==> src/rtl/network_interface.sv <==
// Network interface: core-side transmit FIFO feeding a router local port,
// plus a single-entry receive buffer. Optional NI_STATS_EN adds tx/rx counters.
module network_interface #(
    parameter int PL        = 8,
    parameter int CS        = 2,
    parameter int DEPTH     = 4,
    parameter int STALL_MAX = 15
) (
    input  logic                clk,
    input  logic                rst_n,
    input  logic [CS-1:0]       router_X,
    input  logic [CS-1:0]       router_Y,
    input  logic                core_valid,
    input  logic [CS-1:0]       core_dest_x,
    input  logic [CS-1:0]       core_dest_y,
    input  logic [PL-2-2*CS:0]  core_payload,
    output logic                core_ready,
    output logic [0:PL-1]       data_out,
    input  logic                availability_in,
    input  logic [0:PL-1]       data_in,
    output logic                availability_out,
    output logic                rx_valid,
    output logic [PL-2-2*CS:0]  rx_payload,
    output logic                rx_misrouted,
    input  logic                rx_ack,
    output logic                stall_err
`ifdef NI_STATS_EN
    ,
    output logic [15:0]         tx_count,
    output logic [15:0]         rx_count
`endif
);

    localparam int PW = PL - 1 - 2 * CS;
    localparam int AW = $clog2(DEPTH);
    localparam int CW = AW + 1;
    localparam int SW = $clog2(STALL_MAX + 1);

    typedef enum logic [1:0] {
        IDLE  = 2'd0,
        SEND  = 2'd1,
        STALL = 2'd2
    } state_t;

    state_t          state_q;
    state_t          state_d;
    logic [0:PL-1]   mem [DEPTH];
    logic [AW-1:0]   wr_ptr;
    logic [AW-1:0]   rd_ptr;
    logic [CW-1:0]   count;
    logic [CW-1:0]   count_d;
    logic [SW-1:0]   stall_cnt;
    logic [0:PL-1]   push_flit;
    logic [0:PL-1]   dout_d;
    logic            push;
    logic            pop;
    logic            stall_inc;
    logic            rx_take;
    logic [2*CS-1:0] rx_dest;

    assign core_ready       = rst_n & (count != CW'(DEPTH));
    assign push             = core_valid & core_ready;
    assign push_flit        = {1'b1, core_dest_x, core_dest_y, core_payload};
    assign availability_out = ~rx_valid | rx_ack;
    assign rx_take          = data_in[0] & availability_out;
    assign rx_dest          = data_in[1 +: 2*CS];

    // Next-state, next output flit and FIFO pop decision
    always_comb begin
        state_d   = state_q;
        dout_d    = data_out;
        pop       = 1'b0;
        stall_inc = 1'b0;
        unique case (state_q)
            IDLE: begin
                dout_d = '0;
                if (count != '0) begin
                    state_d = SEND;
                    dout_d  = mem[rd_ptr];
                end
            end
            SEND, STALL: begin
                if (availability_in) begin
                    pop = 1'b1;
                    if (count > CW'(1)) begin
                        state_d = SEND;
                        dout_d  = mem[rd_ptr + AW'(1)];
                    end else if (push) begin
                        state_d = SEND;
                        dout_d  = push_flit;
                    end else begin
                        state_d = IDLE;
                        dout_d  = '0;
                    end
                end else begin
                    state_d   = STALL;
                    stall_inc = 1'b1;
                end
            end
            default: begin
                state_d = IDLE;
                dout_d  = '0;
            end
        endcase
    end

    // FIFO occupancy update
    always_comb begin
        count_d = count;
        unique case ({push, pop})
            2'b10:   count_d = count + CW'(1);
            2'b01:   count_d = count - CW'(1);
            default: count_d = count;
        endcase
    end

    // FIFO storage; contents are don't-care while empty
    always_ff @(posedge clk) begin
        if (push) mem[wr_ptr] <= push_flit;
    end

    // Transmit state, pointers and held output flit
    always_ff @(posedge clk or negedge rst_n) begin
        if (!rst_n) begin
            state_q  <= IDLE;
            data_out <= '0;
            wr_ptr   <= '0;
            rd_ptr   <= '0;
            count    <= '0;
        end else begin
            state_q  <= state_d;
            data_out <= dout_d;
            count    <= count_d;
            if (push) wr_ptr <= wr_ptr + AW'(1);
            if (pop)  rd_ptr <= rd_ptr + AW'(1);
        end
    end

    // Stall counter and sticky error flag
    always_ff @(posedge clk or negedge rst_n) begin
        if (!rst_n) begin
            stall_cnt <= '0;
            stall_err <= 1'b0;
        end else if (pop) begin
            stall_cnt <= '0;
        end else if (stall_inc) begin
            if (stall_cnt != SW'(STALL_MAX)) stall_cnt <= stall_cnt + SW'(1);
            if (stall_cnt >= SW'(STALL_MAX - 1)) stall_err <= 1'b1;
        end
    end

    // Receive buffer: one packet held until the core acknowledges it
    always_ff @(posedge clk or negedge rst_n) begin
        if (!rst_n) begin
            rx_valid     <= 1'b0;
            rx_payload   <= '0;
            rx_misrouted <= 1'b0;
        end else if (rx_take) begin
            rx_valid     <= 1'b1;
            rx_payload   <= data_in[1+2*CS +: PW];
            rx_misrouted <= (rx_dest != {router_X, router_Y});
        end else if (rx_ack & rx_valid) begin
            rx_valid <= 1'b0;
        end
    end

`ifdef NI_STATS_EN
    // Saturating transfer counters
    always_ff @(posedge clk or negedge rst_n) begin
        if (!rst_n) begin
            tx_count <= '0;
            rx_count <= '0;
        end else begin
            if (pop && tx_count != 16'hFFFF) tx_count <= tx_count + 16'd1;
            if (rx_take && rx_count != 16'hFFFF) rx_count <= rx_count + 16'd1;
        end
    end
`endif

endmodule
==> config.mk <==
export PLATFORM = ihp-sg13g2
export DESIGN_NAME = network_interface
export DESIGN_NICKNAME = d
export VERILOG_FILES = /design/src/rtl/network_interface.sv
export SDC_FILE = /design/constraint.sdc
export NUM_CORES = 1
export LEC_CHECK = 0
export ABC_AREA = 1
export BUFFER_PORTS_ARGS = -buffer_cell sg13g2_buf_2
export CAP_MARGIN = 20
export CORE_UTILIZATION = 50
export CTS_BUF_LIST = sg13g2_buf_8
export CTS_CLUSTER_DIAMETER = 30
export DETAILED_ROUTE_END_ITERATION = 7
export PLACE_DENSITY = 0.72
export SETUP_SLACK_MARGIN = 0.5
export SYNTH_ARGS = -nofsm -noshare
export SYNTH_HDL_FRONTEND = slang
export SYNTH_SLANG_ARGS = --single-unit
==> constraint.sdc <==
create_clock -name clk -period 1.5 [get_ports clk]
set_input_delay 0.45 -clock clk [delete_from_list [all_inputs] [get_ports clk]]
set_output_delay 0.45 -clock clk [all_outputs]
set_load 0.005 [all_outputs]
==> flow_summary.toml, run 1 <==
[routing]
wl_per_cell_um = 21.7
dr.pass1.iters = 4
routed_wl_um = 10600
initialDrtViolationCount = 246
via_count = 2679
via_per_inst = 5.48
antenna_left = 0
remaining_drc_errors = 0

[global_routing]
metal4_usage_pct = 0.0244
grt_use_total_pct = 7.55
grt_pass1_vias = 2551
grtUsagemetal2_pct = 21.0
grt_max_degree = 9
use_metal3_pct = 10.6
overflow = 0
antenna_found_initial = 0
grt_pass1_wl_um = 16200
busiest_layer = "Metal2"

[floorplan]
die_h_um = 138
num_rows = 26
dieArea_um2 = 19000
ioPinCount = 40
tap_cells = 0
initial_core_util_pct = 52.6
dieWidth_um = 138
core_um2 = 10000

[clocking]
cts_root_buf = "buf_8"
cts.sinks = 55
h-tree-depth = 3
cts_made_buffers = 9
cts_buffer_depth = 2
clk_pin_slew_ns = 0.03
clk_latency_ns = 0.18
cts_tree = "done"

[cells_and_area]
multiInputGateArea_um2 = 2380
seq_area_um2 = 2700
fin_util_pct = 67.6
drive_gt1_share_pct = 27.4
area_delta_synth_final_pct = 28.6
antennaDiodeCount = 0
fin_nets = 514
fill_cells = 485

[setup_path]
worstSetupPathType = "input port to output pin"
required_ns = 1.05
critPathLaunchType = "input port"
worstPathMaxFanout = 2
worstPathArrival_ns = 0.70
reg2reg_from = "count[1]"
crit_start = "rx_ack"
endpoint_kind = "output pin"

[timing]
fmax_mhz = 872
worst_pin_slew_ns = 0.184
finalSetupViolCount = 0
fin_ws_ns = 0.353
hold-worst-slack_ns = 0.281
fin_skew_ns = 0.00265
finalCritPeriodShare_pct = 76.5
finalHoldViolations = 0
tns_ns = 0
drv_fanout = 0
max_slew_margin_pct = 92.6
slew_viol_final = 0
rsz0062_at_grt = "true"
final.min_clock_period_ns = 1.15

[power_and_ir_drop]
p_per_area_nw_per_um2 = 925
power.total_w = 0.00629
ir_drop_mv = 12.2
p_leak_nw = 252

[flow_run]
drv_cap = 0

[synth]
synth-simple-area-share_pct = 25.2
synth_xor_area_share_pct = 2.20
syn-cell-area_um2 = 5290
syn_inst = 373
synth_ff_type = "dfrbpq_1"
yosys-top-cells-count = "nand2_1 (128), dfrbpq_1 (55), o21ai_1 (47), inv_1 (37), a21oi_1 (28)"
seq_area_frac_synth_pct = 51.0
synth_comb_area_leader = "simple AND/OR/NAND/NOR gates"
synth_area_leaders = "dfrbpq_1 (51%), nand2_1 (18%), o21ai_1 (8.1%)"
yosys_register_bits = 55
synth_compound_area_share_pct = 13.3
yosysMostFrequentCell = "nand2_1"
yosysTopAreaCell = "dfrbpq_1"
yosys.cell_types.count = 23
postSynthAreaPerCell_um2 = 14.2
synth_mux_area_share_pct = 1.37
synth.top_cell.area_share_pct = 51.0
yosysWarnings = 1

[placed_design]
portBuffers = 39
dpl_worst_slack_ns = 0.0523
dpl.hpwl_um = 7650
gp_congestion = 0.473

[min_path]
hp-start = "stall_err"
hold_class = "register to register"

[status]
status = "completed"
==> logic make-up (layout without fill, tap and decap cells) <==
logic type,count (synthesis),in the layout
other,1,28
XOR/XNOR,8,8
flip-flops,55,55
multiplexers,4,4
AND/OR/NAND/NOR,176,176
buffers and inverters,52,141
AO/OA/AOI/OAI,77,77
==> repair_timing <==
item,4_1_cts,5_1_grt
setup endpoints to repair,60,55
hold buffers,0,0
resized for setup,52,45
setup buffers,14,18
pin swaps,6,7
==> registers in the layout, summed over array words and instances, names as in the netlist <==
register,cells
stall_err,1
state_q,2
count,3
rd_ptr,2
rx_misrouted,1
wr_ptr,2
mem,28
stall_cnt,4
data_out,8
rx_payload,3
rx_valid,1
==> per-stage QoR <==
step / cells / cell area [µm²]
2_1_floorplan: 400 / 5510
3_3_place_gp: 447 / 5860
3_5_place_dp: 447 / 5860
4_1_cts: 471 / 6390
5_1_grt: 489 / 6800
6_report: 489 / 6800
==> metal layers <==
metal | up-vias | part of all wire, % | wire length, µm
Metal1 | 1435 | - | -
Metal2 | 1162 | 57 | 6070
Metal3 | 82 | 39 | 4150
Metal4 | 0 | 3.8 | 402
Metal5 | - | 0 | 0
==> layout by cell type (no fill, tap or decap) <==
cell type	n
buf_2	49
dfrbpq_1	53
inv_4	4
inv_1	27
nor2b_2	1
nand3_1	8
dfrbpq_2	2
tiehi	28
inv_8	1
nand4_1	3
inv_2	8
a21oi_2	7
buf_1	25
a21oi_1	22
o21ai_1	47
nor2_2	4
buf_16	2
a22oi_1	1
nand2_2	31
or2_1	1
mux2_1	4
nor2_1	23
nand2_1	98
xnor2_1	8
buf_8	19
buf_4	6
nand2b_1	7
==> power breakdown <==
part	total, W	switching, W	internal, W
combinational	0.00230	0.00130	0.00100
clock	0.000789	0.000346	0.000444
sequential	0.00320	0.000293	0.00290
total	0.00629	0.00193	0.00435
==> worst paths after layout <==
check                           cells past startpoint          endpoint  slack (ns)
worst min-delay path                                1         stall_err        0.28
worst min register to register                      1         stall_err        0.28
worst max-delay path                                3  availability_out        0.35
min in group asynchronous                           3       data_out[5]        0.71
max in group asynchronous                           4      stall_cnt[3]        0.59
worst max register to register                      8         mem[3][2]        0.43
==> cell type report <==
cell class / count / share of cell area, %
clock buffers: 9 / 3.12
clock inverters: 1 / 0.0801
inverters: 39 / 3.84
tie cells: 28 / 2.99
multi-input cells: 265 / 35.0
repair buffers: 92 / 15.3
flip-flops and latches: 55 / 39.7
==> critical path: stages <==
cell,delay [ns]
buf_16,0.06
nand2b_1,0.10
buf_2,0.09
Note: power is estimated with default switching activity, not from simulation.
==> inputs of run 2 (changes only) <==
--- a/config.mk
+++ b/config.mk
@@ -5,14 +5,14 @@
 export SDC_FILE = /design/constraint.sdc
 export NUM_CORES = 1
 export LEC_CHECK = 0
-export ABC_AREA = 1
+export ABC_AREA = 0
 export BUFFER_PORTS_ARGS = -buffer_cell sg13g2_buf_2
 export CAP_MARGIN = 20
 export CORE_UTILIZATION = 50
 export CTS_BUF_LIST = sg13g2_buf_8
 export CTS_CLUSTER_DIAMETER = 30
 export DETAILED_ROUTE_END_ITERATION = 7
-export PLACE_DENSITY = 0.72
+export PLACE_DENSITY = 0.75
 export SETUP_SLACK_MARGIN = 0.5
 export SYNTH_ARGS = -nofsm -noshare
 export SYNTH_HDL_FRONTEND = slang
==> constraint.sdc (replaced) <==
create_clock -name clk -period 1 [get_ports clk]
set_input_delay 0.3 -clock clk [delete_from_list [all_inputs] [get_ports clk]]
set_output_delay 0.3 -clock clk [all_outputs]
set_load 0.005 [all_outputs]
==> run 2 against run 1 <==
  * Combinational power rose by 98%
  * Clock skew rose by 0.0012 ns
  * Synthesized area is 1.8% lower
  * Power increased by 70%
  * The flow now finishes with violations (setup timing)
  * First-iteration DRC count is 51% lower
  * Count of clock-buffer cells in the layout is the same
  * Die area fell by 1.4%
  * Cell count down 15%
  * Largest cell class unchanged
==> flow_summary.toml, run 2 <==
[routing]
wl_per_cell_um = 25.3
dr.pass1.iters = 4
routed_wl_um = 10500
wl_metal2_um = 6250
via_count = 2389
via_per_inst = 5.76
initialDrtViolationCount = 121
metal4_length_um = 251
antenna_left = 0
remaining_drc_errors = 0
metal3WireLength_um = 3990

[timing]
worst_pin_slew_ns = 0.162
finalHoldViolations = 0
tns_ns = -0.00609
fin_ws_ns = -0.00609
fin_skew_ns = 0.00388
final.min_clock_period_ns = 1.01
finalCritPeriodShare_pct = 101
max_slew_margin_pct = 93.5
fmax_mhz = 994
hold-worst-slack_ns = 0.301
drv_fanout = 0
finalSetupViolCount = 1
rsz0062_at_grt = "true"
slew_viol_final = 0

[global_routing]
grt_pass1_wl_um = 16500
grt_pass1_vias = 2472
overflow = 0
antenna_found_initial = 0
grt_max_degree = 9
grt_use_total_pct = 7.69

[setup_path]
endpoint_kind = "output pin"
reg2reg_from = "count[1]"
reg2reg_slack_ns = 0.01
critPathMostFrequentCell = "buf_2"
critPathLaunchType = "register"
crit_path_top_delay_cell = "dfrbpq_2"
worstSetupPathType = "register to output pin"
worstPathMaxFanout = 4
r2r_end = "mem[0][6]"
reg2reg_depth = 6
worstPathArrival_ns = 0.71
cp_slowest_stage_delay_ns = 0.19
worstPathCellList = "nor2_2, buf_2, a21oi_2, buf_2"
required_ns = 0.70

[placed_design]
gp_congestion = 0.468
dpl.hpwl_um = 7100
postPlaceCellArea_um2 = 6140
dpl_worst_slack_ns = -0.229
portBuffers = 39

[synth]
synth_ff_type = "dfrbpq_1"
synth.top_cell.area_share_pct = 51.9
synth_area_leaders = "dfrbpq_1 (52%), mux2_1 (21%), nand3_1 (3.3%)"
yosys.cell_types.count = 28
syn-cell-area_um2 = 5190
yosys_register_bits = 55
syn_inst = 257
yosysMostFrequentCell = "mux2_1"
yosys-top-cells-count = "mux2_1 (61), dfrbpq_1 (55), nand3_1 (19), o21ai_1 (18), a21oi_1 (16)"
postSynthAreaPerCell_um2 = 20.2
yosysTopAreaCell = "dfrbpq_1"
seq_area_frac_synth_pct = 51.9
yosysWarnings = 1

[flow_run]
drv_cap = 0

[power_and_ir_drop]
p_leak_nw = 236
ir_drop_mv = 13.9
p_per_area_nw_per_um2 = 1470

[floorplan]
dieArea_um2 = 18700
num_rows = 26
core_um2 = 9950
initial_core_util_pct = 52.2
die_h_um = 137
ioPinCount = 40
tap_cells = 0
dieWidth_um = 137

[clocking]
clk_pin_slew_ns = 0.03
ctsHoldBuffers = 0
cts_buffer_depth = 2
cts_root_buf = "buf_8"
cts_made_buffers = 9
cts_tree = "done"
cts.sinks = 55
h-tree-depth = 3
clk_latency_ns = 0.18

[cells_and_area]
antennaDiodeCount = 0
top_regs = "mem x28, data_out x8, stall_cnt x4"
area_delta_synth_final_pct = 40.1
top_register = "mem"
drive_gt1_share_pct = 30.6
final_cell_mix = "mux2_1 (61), buf_2 (51), buf_1 (51), dfrbpq_1 (44), tiehi (28)"
final_common_cell = "mux2_1"
largest_reg_flops = 28
fin_nets = 434
fin_area_um2 = 7270

[status]
status = "finished, violations left"
violations = "setup timing"

[min_path]
hold_depth = 2
holdPathEnd = "rx_valid"
hold_class = "input port to register"
hp-start = "data_in[0]"
[run 2: changes by cell type after synthesis, sizes merged, moves of 6 or more]
cell,previous run,this run
nand3,8,19
and4,0,7
a21oi,29,16
mux2,4,61
nand2,129,14
nand3b,0,7
inv,39,6
xor2,0,6
o21ai,47,18
nor2,27,3
[run 2: layout make-up]
type | instances | area (µm²)
clock inverter | 7 | 38.1
timing repair buffer | 131 | 1660
fill | 412 | 2680
multi-input combinational | 179 | 2410
tie | 28 | 203
sequential | 55 | 2710
clock buffer | 9 | 212
inverter | 6 | 34.5
[run 2: power breakdown]
part	switching (W)	internal [W]
Sequential	0.000482	0.00440
Combinational	0.00176	0.00280
Clock	0.000547	0.000685
[run 2: layer usage]
metal / part of all wire (%) / global-route usage, % / vias to the layer above
Metal1: - / - / 1253
Metal5: 0.33 / 0 / -
Metal4: 2.4 / 0 / 3
Metal2: 59 / 21.1 / 1089
Metal3: 38 / 11.0 / 44
[run 2: kinds of logic (layout without fill, tap and decap cells)]
group                     after synthesis  after routing  share of synthesized area (%)
AOI/OAI and AO/OA                      40             40                           7.44
and+or+nand+nor                        69             69                           13.3
xor gates and xnor gates                9              9                           2.52
buffers and inverters                  22            153                           3.39
muxes                                  61             61                           21.3
other                                   1             28                          0.140
DFF                                    55             55                           51.9
[run 2: critical path, delay by kind of cell (launching register included)]
family          cells  cell delay (ns)
buf+inv             2             0.19
simple gates        1             0.10
flops               1             0.19
compound gates      1             0.05
[run 2: repair_timing]
item | 4_1_cts | 5_1_grt
setup buffers | 31 | 13
gates cloned | 0 | 0
setup endpoints to repair | 97 | 86
pin swaps | 15 | 11
resized for setup | 62 | 15
[run 2: worst max-delay path by stage]
stage / start / to / slack [ns] / cells after the start
after floorplan: core_valid / mem[1][0] / -0.08 / 4
after global placement: rst_n / count[2] / -0.15 / 7
after detailed placement: state_q[0] / data_out[5] / -0.23 / 7
after CTS: count[1] / mem[0][6] / -0.01 / 6
after global routing: count[1] / wr_ptr[1] / -0.07 / 8
final: count[1] / core_ready / -0.006 / 4
[run 2: metrics by stage]
stage	power, W	utilization (%)	instances
floorplan	0.00732	-	284
global placement	0.00808	61.5	353
detailed placement	0.00820	61.7	355
CTS	0.0103	71.3	402
global route	0.0112	73.1	415
finish	0.0107	73.1	415
